[config.mk]
export PLATFORM = ihp-sg13g2
export DESIGN_NAME = iram_pi_reader
export DESIGN_NICKNAME = d
export VERILOG_FILES = /design/src/rtl/iram_pi_reader.sv
export SDC_FILE = /design/constraint.sdc
export NUM_CORES = 1
export LEC_CHECK = 0
export BUFFER_PORTS_ARGS = -buffer_cell sg13g2_buf_2
export CAP_MARGIN = 30
export CORE_ASPECT_RATIO = 1.4
export CORE_MARGIN = 20
export CORE_UTILIZATION = 25
export DETAILED_ROUTE_END_ITERATION = 6
export PLACE_DENSITY = 0.5
export SLEW_MARGIN = 10
export SYNTH_ARGS = -nofsm -noshare
export SYNTH_HDL_FRONTEND = slang
export SYNTH_SLANG_ARGS = --single-unit
[constraint.sdc]
create_clock -name gclk -period 1.25 [get_ports gclk]
set_input_delay 0.25 -clock gclk [delete_from_list [all_inputs] [get_ports gclk]]
set_output_delay 0.25 -clock gclk [all_outputs]
set_load 0.01 [all_outputs]
[src/rtl/iram_pi_reader.sv]
// Pi readback port for IRAM: synchronised Pi strobes, 16-bit word fetch,
// returned as low byte then high byte over a four-phase ack handshake.
module iram_pi_reader #(
   parameter int ADDR_W      = 8,
   parameter int RAM_LAT     = 1,
   parameter int SYNC_STAGES = 2
) (
   input  logic              gclk,
   input  logic              rst_n,
   input  logic              ComFlag,
   input  logic              PiStrobe,
   input  logic              PiAI,
   input  logic [7:0]        pi_din,
   output logic [7:0]        pi_dout,
   output logic              pi_dout_oe,
   output logic              PiAck,
   output logic [ADDR_W-1:0] ram_addr,
   output logic              ram_rd_en,
   input  logic [15:0]       ram_rdata,
   output logic              proto_err
);

   typedef enum logic [1:0] {
      IDLE,
      FETCH,
      WAIT,
      PRESENT
   } state_t;

   localparam logic [1:0] LAT_LAST = 2'(RAM_LAT - 1);

   state_t            state, state_n;
   logic [SYNC_STAGES-1:0] strobe_sync, ai_sync;
   logic              strobe_s, strobe_d;
   logic              rise_q, ai_q;
   logic [ADDR_W-1:0] addr_cnt, addr_n;
   logic              byte_sel, sel_n;
   logic [15:0]       word_q, word_n;
   logic [7:0]        dout_n;
   logic              oe_n, ack_n, err_n;
   logic [1:0]        lat_cnt, lat_n;

   assign strobe_s  = strobe_sync[SYNC_STAGES-1];
   assign ram_addr  = addr_cnt;
   assign ram_rd_en = ComFlag && (state == FETCH);

   // rise and the matching PiAI sample are registered together
   always_ff @(posedge gclk or negedge rst_n) begin
      if (!rst_n) begin
         strobe_sync <= '0;
         ai_sync     <= '0;
         strobe_d    <= 1'b0;
         rise_q      <= 1'b0;
         ai_q        <= 1'b0;
      end else begin
         strobe_sync <= {strobe_sync[SYNC_STAGES-2:0], PiStrobe};
         ai_sync     <= {ai_sync[SYNC_STAGES-2:0], PiAI};
         strobe_d    <= strobe_s;
         rise_q      <= strobe_s & ~strobe_d;
         ai_q        <= ai_sync[SYNC_STAGES-1];
      end
   end

   always_ff @(posedge gclk or negedge rst_n) begin
      if (!rst_n) begin
         state      <= IDLE;
         addr_cnt   <= '0;
         byte_sel   <= 1'b0;
         word_q     <= '0;
         pi_dout    <= '0;
         pi_dout_oe <= 1'b0;
         PiAck      <= 1'b0;
         proto_err  <= 1'b0;
         lat_cnt    <= '0;
      end else begin
         state      <= state_n;
         addr_cnt   <= addr_n;
         byte_sel   <= sel_n;
         word_q     <= word_n;
         pi_dout    <= dout_n;
         pi_dout_oe <= oe_n;
         PiAck      <= ack_n;
         proto_err  <= err_n;
         lat_cnt    <= lat_n;
      end
   end

   always_comb begin
      state_n = state;
      addr_n  = addr_cnt;
      sel_n   = byte_sel;
      word_n  = word_q;
      dout_n  = pi_dout;
      oe_n    = pi_dout_oe;
      ack_n   = PiAck;
      err_n   = proto_err;
      lat_n   = lat_cnt;
      if (!ComFlag) begin
         // pointer and word survive so a read pair can resume
         state_n = IDLE;
         oe_n    = 1'b0;
         ack_n   = 1'b0;
      end else begin
         if (rise_q && state != IDLE)
            err_n = 1'b1;
         unique case (state)
            IDLE: begin
               if (rise_q) begin
                  if (ai_q) begin
                     addr_n  = pi_din[ADDR_W-1:0];
                     sel_n   = 1'b0;
                     err_n   = 1'b0;
                     ack_n   = 1'b1;
                     state_n = PRESENT;
                  end else if (!byte_sel) begin
                     state_n = FETCH;
                  end else begin
                     dout_n  = word_q[15:8];
                     oe_n    = 1'b1;
                     ack_n   = 1'b1;
                     sel_n   = 1'b0;
                     addr_n  = addr_cnt + 1'b1;
                     state_n = PRESENT;
                  end
               end
            end
            FETCH: begin
               lat_n   = '0;
               state_n = WAIT;
            end
            WAIT: begin
               if (lat_cnt == LAT_LAST) begin
                  word_n  = ram_rdata;
                  dout_n  = ram_rdata[7:0];
                  oe_n    = 1'b1;
                  ack_n   = 1'b1;
                  sel_n   = 1'b1;
                  state_n = PRESENT;
               end else begin
                  lat_n = lat_cnt + 1'b1;
               end
            end
            PRESENT: begin
               if (!strobe_s) begin
                  ack_n   = 1'b0;
                  oe_n    = 1'b0;
                  state_n = IDLE;
               end
            end
            default: state_n = IDLE;
         endcase
      end
   end

endmodule
==> results.py, run 1 <==
metrics = {
    "logic_synthesis": {
        "synth_seq_cells": 39,
        "synthCells": 163,
        "syn_avg_cell_area_sq_um": 20.6,
        "synth_cell_types": 28,
        "ys.flop_type": "dfrbpq_1",
        "ys_warn_count": 1,
        "netlist_area_sq_um": 3360,
        "synth_fp_nets": 192,
        "synth-seq-area-share_pct": 56.8,
    },
    "cts": {
        "cts_buffers": 9,
        "cts_tree": "built",
        "clock-sinks": 39,
        "clk_pin_slew_ns": 0.04,
        "clock_latency_ns": 0.23,
        "post-cts-setup-buffers": 0,
        "cts-htree-levels": 3,
        "ctsRootBufferMaster": "buf_4",
        "clockBufferDepth": 2,
    },
    "route": {
        "firstDrtPassIters": 4,
        "ant_nets": 0,
        "vias": 1370,
        "drtIter0Drc": 34,
        "drc": 0,
        "wirelength_um": 6540,
        "routedWlPerCell_um": 28.0,
        "avgViaCountPerCell": 5.85,
    },
    "setup_path": {
        "start_kind": "flip-flop",
        "end_kind": "output port",
        "reg2reg_depth": 5,
        "critical_path_arrival_ns": 0.90,
        "reg2reg_slack_ns": 0.18,
        "critical_path_class": "flip-flop to output port",
        "crit_required_ns": 1.00,
        "critPathMaxFanout": 6,
    },
    "pwr": {
        "switching_share_pct": 22.1,
        "p_sw_uw": 857,
        "power_frac_clock_pct": 14.1,
        "combPwrFrac_pct": 22.1,
        "powerDensity_nw_per_um2": 973,
        "p_int_mw": 3.02,
        "leakagePower_nw": 572,
        "ir_worst_vdd_mv": 4.91,
        "pwr-share-seq_pct": 63.8,
    },
    "layout": {
        "final_common_cell": "buf_2",
        "layoutNonFillerInstCount": 234,
        "drive_gt1_share_pct": 32.9,
        "syn2layout_area_growth_pct": 18.5,
        "num-fill-cells": 875,
        "nNetsFinal": 264,
        "layout_common_cells": "56 x buf_2, 39 x dfrbpq_1, 22 x o21ai_1",
        "diodes": 0,
    },
    "floorplan": {
        "start_util_pct": 26.1,
        "ios": 49,
        "tapCellCount": 0,
        "core_sq_um": 12900,
        "die-area_sq_um": 24500,
        "rows": 35,
        "die_y_um": 177,
        "die_width_um": 138,
    },
    "global_route": {
        "grt_max_degree": 9,
        "grt_first_pass_wirelength_um": 10100,
        "antenna_found_initial": 0,
        "use_metal3_pct": 5.77,
        "first_global_vias": 1517,
        "grt_use_metal2_pct": 10.3,
        "overflow": 0,
        "busiest_layer": "Metal2",
        "groute.usage.overall_pct": 3.86,
        "metal4_usage_pct": 0,
    },
    "placement": {
        "io_buffers": 48,
        "place_hpwl_um": 5110,
        "dpl.cell_count": 224,
        "gp_congestion": 0.515,
    },
    "timing": {
        "fin_setup_tns_ns": 0,
        "rsz0062_at_grt": "no",
        "slew_viol_final": 0,
        "slew_headroom_pct": 90.6,
        "timing.final.hold_violations": 0,
        "worst_pin_slew_ns": 0.237,
        "finalCritPeriodShare_pct": 91.8,
        "fmax_mhz": 871,
        "setup_viol": 0,
        "fin_crit_ns": 1.15,
        "finalClockSkew_ns": 0.00513,
        "drv_fanout": 0,
    },
    "flow_run": {
        "maxCapViolCount": 0,
    },
    "worst_hold_path": {
        "hold_path_depth": 1,
        "hold_path_class": "primary input to flip-flop",
    },
    "status": {
        "status": "completed",
    },
}
-- state kept, by name (all words and copies together) (netlist names), 2 cells and up --
name	flops
state	2
strobe_sync	2
ram_addr	8
pi_dout	8
word_q	8
ai_sync	2
lat_cnt	2
-- metrics by stage --
step / power [mW] / hold slack (ns) / cell area, sq um / setup WS, ns / util (%)
finish: 3.88 / 0.110 / 3990 / 0.102 / 30.9
CTS: 3.94 / 0.0968 / 3980 / 0.0499 / 30.9
global route: 4.09 / 0.0844 / 3990 / 0.0141 / 30.9
floorplan: 3.01 / 0.184 / 3360 / 0.0906 / -
global placement: 3.37 / 0.184 / 3850 / 0.195 / 29.9
detailed placement: 3.38 / 0.184 / 3850 / 0.173 / 29.9
-- layer usage --
metal	up-vias	routed length, um
Metal4	0	24
Metal1	756	-
Metal5	-	0
Metal3	4	2710
Metal2	610	3810
-- path summary, 6_finish.rpt --
kind / start / end
min: PiAI / ai_sync[0]$_DFF_PN0_
min reg2reg: ai_sync[1]$_DFF_PN0_ / ai_q$_DFF_PN0_
max: state[1]$_DFFE_PN0P_ / ram_rd_en
max reg2reg: state[1]$_DFFE_PN0P_ / pi_dout[1]$_DFFE_PN0P_
max in group asynchronous: rst_n / ai_sync[1]$_DFF_PN0_
min in group asynchronous: rst_n / word_q[10]$_DFFE_PN0P_
-- area by class of cell --
type / instances / area (sq um) / area share [%]
multi-input cells: 106 / 1250 / 31.5
clock inverters: 1 / 5.44 / 0.137
flip-flops and latches: 39 / 1910 / 47.9
clock buffers: 9 / 131 / 3.28
repair buffers: 69 / 602 / 15.1
inverters: 10 / 83.5 / 2.09
-- power groups by stage --
stage	clock (mW)	sequential, mW	combinational, mW
global placement	0	2.50	0.865
finish	0.548	2.48	0.856
CTS	0.576	2.48	0.875
global route	0.622	2.52	0.944
floorplan	0	2.50	0.510
detailed placement	0	2.51	0.870
-- logic make-up after synthesis --
group	after synthesis	share of synthesized area, %
compound gates	38	10.8
buf+inv	18	5.93
flops	39	56.8
mux	25	14.0
simple gates	43	12.5
-- synthesized netlist by cell type (all sizes together) (3+ instances only) --
library cell / count / area [sq um]
nand2: 10 / 76.2
a21oi: 9 / 81.6
o21ai: 22 / 200
nor2: 3 / 21.8
nand2b: 4 / 36.3
inv: 10 / 83.5
nor3: 3 / 27.2
nand4: 6 / 65.3
mux2: 25 / 470
nand3: 6 / 54.4
a22oi: 4 / 43.4
buf: 8 / 116
a21o: 3 / 38.1
dfrbpq: 39 / 1910
-- critical path, cell delays in order, from the launching register on --
cell and delay [ns]:
dfrbpq_1 0.18, buf_1 0.12, buf_2 0.12, nor3_1 0.12, buf_2 0.12
-- timing repair --
item	4_1_cts	5_1_grt
hold buffers	0	0
resized for setup	0	1
setup endpoints to repair	0	1
Note: power is estimated with default switching activity, not from simulation.
==> inputs of run 2 (changes only) <==
- CELL_PAD_IN_SITES_DETAIL_PLACEMENT: not set -> 0
- CELL_PAD_IN_SITES_GLOBAL_PLACEMENT: not set -> 1
- PLACE_DENSITY: 0.5 -> 0.58
==> results.py, run 2 (same netlist as run 1, synthesis figures left out) <==
metrics = {
    "route": {
        "metal3_length_um": 2870,
        "vias": 1416,
        "routedWlPerCell_um": 28.0,
        "wl_metal2_um": 3670,
        "firstDrtPassIters": 4,
        "wirelength_um": 6590,
        "wl_metal4_um": 51,
        "drtIter0Drc": 43,
        "avgViaCountPerCell": 6.03,
        "top_layer": "Metal4",
        "drc": 0,
        "ant_nets": 0,
    },
    "setup_path": {
        "crit_required_ns": 1.00,
        "critical_path_class": "flip-flop to output port",
        "crit_start": "state[1]$_DFFE_PN0P_",
        "rr_endpoint": "ram_addr[7]$_DFFE_PN0P_",
        "cp_num_buf_inv": 2,
        "r2r-start": "state[1]$_DFFE_PN0P_",
        "reg2reg_slack_ns": 0.17,
        "end_kind": "output port",
        "critical_path_arrival_ns": 0.85,
        "slowest_delay_ns": 0.22,
        "cp_slowest_cell": "dfrbpq_1",
        "start_kind": "flip-flop",
        "reg2reg_depth": 5,
        "critPathTopFamily": "buffers and inverters",
        "path_cells": "buf_1, nor3_1, buf_2",
        "critPathMaxFanout": 8,
    },
    "cts": {
        "clockBufferDepth": 2,
        "clock_latency_ns": 0.22,
        "ctsRootBufferMaster": "buf_4",
        "cts_repair_resize_count": 0,
        "cts_tree": "built",
        "clock-sinks": 39,
        "hold_buffers": 0,
        "clk_pin_slew_ns": 0.04,
        "cts-htree-levels": 3,
        "post-cts-setup-buffers": 0,
        "cts_buffers": 9,
    },
    "placement": {
        "io_buffers": 48,
        "gp_congestion": 0.520,
        "place_hpwl_um": 5280,
        "place_area_sq_um": 3860,
    },
    "layout": {
        "diodes": 0,
        "regArea_sq_um": 1910,
        "fin_area_sq_um": 3990,
        "syn2layout_area_growth_pct": 18.7,
        "drive_gt1_share_pct": 31.5,
        "num-fill-cells": 869,
        "final_common_cell": "buf_2",
        "layout_common_cells": "52 x buf_2, 39 x dfrbpq_1, 22 x o21ai_1",
        "multi_input_area_sq_um": 1250,
        "nNetsFinal": 265,
    },
    "timing": {
        "fin_crit_ns": 1.10,
        "setup_viol": 0,
        "timing.final.hold_violations": 0,
        "finalClockSkew_ns": 0.00521,
        "fmax_mhz": 905,
        "finalCritPeriodShare_pct": 88.4,
        "slew_headroom_pct": 90.9,
        "worst_pin_slew_ns": 0.228,
        "rsz0062_at_grt": "no",
        "slew_viol_final": 0,
        "fin_setup_tns_ns": 0,
        "drv_fanout": 0,
    },
    "global_route": {
        "groute.usage.overall_pct": 3.89,
        "grt_first_pass_wirelength_um": 10300,
        "overflow": 0,
        "first_global_vias": 1552,
        "antenna_found_initial": 0,
        "grt_max_degree": 9,
    },
    "pwr": {
        "leakagePower_nw": 573,
        "powerDensity_nw_per_um2": 972,
        "ir_worst_vdd_mv": 5.55,
    },
    "flow_run": {
        "maxCapViolCount": 0,
    },
    "worst_hold_path": {
        "hold_path_depth": 1,
        "hold_end": "strobe_sync[0]$_DFF_PN0_",
        "hold_path_class": "primary input to flip-flop",
        "min_from": "PiStrobe",
    },
    "floorplan": {
        "rows": 35,
        "die_y_um": 177,
        "core_sq_um": 12900,
        "die-area_sq_um": 24500,
        "tapCellCount": 0,
        "die_width_um": 138,
        "ios": 49,
        "start_util_pct": 26.1,
    },
    "status": {
        "status": "completed",
    },
}
[run 2: metal layers]
metal	vias up	global-route usage [%]
Metal1	759	-
Metal2	650	10.3
Metal3	7	5.86
Metal4	0	0
Metal5	-	0
[run 2: area by class of cell]
| class | count | area share [%] |
|---|---|---|
| repair buffers | 70 | 15.3 |
| clock inverters | 1 | 0.136 |
| multi-input cells | 106 | 31.4 |
| inverters | 10 | 2.09 |
| clock buffers | 9 | 3.27 |
| flip-flops and latches | 39 | 47.8 |
[run 2: worst max path at each step]
stage / to / slack (ns) / cells after the start
after CTS: ram_rd_en / 0.12 / 4
after floorplan: word_q[10]$_DFFE_PN0P_ / 0.09 / 5
after detailed placement: pi_dout[7]$_DFFE_PN0P_ / 0.16 / 5
after global routing: ram_rd_en / 0.05 / 4
after global placement: pi_dout[6]$_DFFE_PN0P_ / 0.15 / 5
final: ram_rd_en / 0.15 / 3
[run 2: stage by stage]
stage          util (%)  power [mW]  std cells  hold slack (ns)  worst slack (ns)
5_1_grt            31.0        4.08        235           0.0864            0.0466
2_1_floorplan         -        3.01        163            0.184            0.0906
4_1_cts            31.0        3.93        235            0.103             0.120
6_report           31.0        3.88        235            0.115             0.145
3_3_place_gp       29.9        3.39        225            0.185             0.154
3_5_place_dp       29.9        3.39        225            0.184             0.164
[run 2: power breakdown]
part	internal, mW	total [mW]	switching [mW]
clock	0.266	0.534	0.267
combinational	0.496	0.870	0.374
sequential	2.26	2.48	0.218
==> inputs of run 3 (changes only) <==
- CORE_MARGIN: 20 -> 25
==> results.py, run 3 (same netlist as run 1, synthesis figures left out) <==
metrics = {
    "route": {
        "wl_metal2_um": 3920,
        "drc": 0,
        "avgViaCountPerCell": 5.88,
        "wl_metal4_um": 5,
        "drtIter0Drc": 36,
        "wirelength_um": 6870,
        "routedWlPerCell_um": 29.2,
        "vias": 1382,
        "metal3_length_um": 2950,
        "firstDrtPassIters": 4,
        "ant_nets": 0,
    },
    "global_route": {
        "first_global_vias": 1509,
        "grt_use_metal2_pct": 9.29,
        "busiest_layer": "Metal2",
        "overflow": 0,
        "groute.usage.overall_pct": 3.53,
        "grt_max_degree": 9,
        "antenna_found_initial": 0,
        "metal4_usage_pct": 0,
        "use_metal3_pct": 5.25,
        "grt_first_pass_wirelength_um": 10400,
    },
    "status": {
        "status": "completed",
    },
    "timing": {
        "fin_setup_tns_ns": 0,
        "setup_viol": 0,
        "finalCritPeriodShare_pct": 88.8,
        "timing.final.hold_violations": 0,
        "fmax_mhz": 901,
        "worst_pin_slew_ns": 0.247,
        "slew_headroom_pct": 90.2,
        "drv_fanout": 0,
        "finalClockSkew_ns": 0.00401,
        "rsz0062_at_grt": "no",
        "fin_crit_ns": 1.11,
        "slew_viol_final": 0,
    },
    "setup_path": {
        "r2r-start": "state[1]$_DFFE_PN0P_",
        "crit_start": "state[1]$_DFFE_PN0P_",
        "end_kind": "flip-flop",
        "crit_required_ns": 1.35,
        "start_kind": "flip-flop",
        "critical_path_arrival_ns": 1.21,
        "critical_path_class": "flip-flop to flip-flop",
        "critPathMaxFanout": 8,
    },
    "placement": {
        "place_hpwl_um": 5470,
        "place_area_sq_um": 3860,
        "io_buffers": 48,
        "gp_congestion": 0.513,
    },
    "pwr": {
        "leakagePower_nw": 570,
        "power_frac_clock_pct": 13.9,
        "switching_share_pct": 22.2,
        "ir_worst_vdd_mv": 20.3,
        "p_sw_uw": 863,
        "pwr-share-seq_pct": 63.5,
        "p_int_mw": 3.02,
        "combPwrFrac_pct": 22.6,
        "powerDensity_nw_per_um2": 973,
    },
    "floorplan": {
        "die_width_um": 148,
        "start_util_pct": 26.1,
        "die-area_sq_um": 27700,
        "ios": 49,
        "die_y_um": 187,
        "rows": 35,
        "tapCellCount": 0,
        "core_sq_um": 12900,
    },
    "layout": {
        "num-fill-cells": 878,
        "diodes": 0,
        "layout_common_cells": "53 x buf_2, 39 x dfrbpq_1, 22 x o21ai_1",
        "final_common_cell": "buf_2",
        "fin_area_sq_um": 4000,
        "nNetsFinal": 265,
        "syn2layout_area_growth_pct": 18.8,
        "drive_gt1_share_pct": 31.9,
        "post-route-util_pct": 31.0,
    },
    "cts": {
        "cts_buffers": 9,
        "cts_repair_resize_count": 0,
        "cts_tree": "built",
        "post-cts-setup-buffers": 0,
        "clockBufferDepth": 2,
        "clk_pin_slew_ns": 0.04,
        "cts-htree-levels": 3,
        "clock-sinks": 39,
        "ctsRootBufferMaster": "buf_4",
        "hold_buffers": 0,
        "clock_latency_ns": 0.23,
    },
    "flow_run": {
        "maxCapViolCount": 0,
    },
    "worst_hold_path": {
        "hold_path_class": "primary input to flip-flop",
        "min_from": "PiAI",
    },
}
[run 3: critical path, cell delays in order, from the launching register on]
cell and delay (ns):
dfrbpq_1 0.24, nor2_1 0.19, and4_1 0.25, buf_2 0.14, o21ai_1 0.06, o21ai_1 0.09
[run 3: layout make-up]
| type | instances | area (sq um) | area share, % |
|---|---|---|---|
| inverters | 10 | 83.5 | 2.09 |
| multi-input cells | 106 | 1250 | 31.4 |
| flip-flops and latches | 39 | 1910 | 47.8 |
| clock buffers | 9 | 131 | 3.27 |
| clock inverters | 1 | 5.44 | 0.136 |
| repair buffers | 70 | 611 | 15.3 |
[run 3: final timing paths]
path | end | slack, ns | depth (start not counted)
max reg2reg | ram_addr[0]$_DFFE_PN0P_ | 0.14 | 5
min | ai_sync[0]$_DFF_PN0_ | 0.11 | 1
min in group asynchronous | pi_dout[0]$_DFFE_PN0P_ | 0.25 | 1
max in group asynchronous | word_q[9]$_DFFE_PN0P_ | 0.62 | 3
min reg2reg | strobe_sync[1]$_DFF_PN0_ | 0.20 | 0
max | ram_addr[0]$_DFFE_PN0P_ | 0.14 | 5
[run 3: metrics by stage]
step	worst slack, ns	hold WS [ns]	power, mW	instances
after floorplan	0.0906	0.184	3.01	163
after CTS	0.119	0.104	3.94	235
final	0.140	0.114	3.89	235
after detailed placement	0.136	0.184	3.39	225
after global placement	0.158	0.184	3.39	225
after global routing	0.0327	0.0847	4.10	235
[run 3: routing by layer]
| metal | up-vias | share of wire [%] |
|---|---|---|
| Metal1 | 759 | - |
| Metal4 | 0 | 0.073 |
| Metal5 | - | 0 |
| Metal2 | 621 | 57 |
| Metal3 | 2 | 43 |
[run 3: power by group through the flow]
stage                     Clock, mW  Combinational, mW  Sequential [mW]
after detailed placement          0              0.900             2.49
after global routing          0.610              0.974             2.51
after CTS                     0.561              0.904             2.48
after floorplan                   0              0.510             2.50
after global placement            0              0.898             2.49
final                         0.540              0.881             2.47
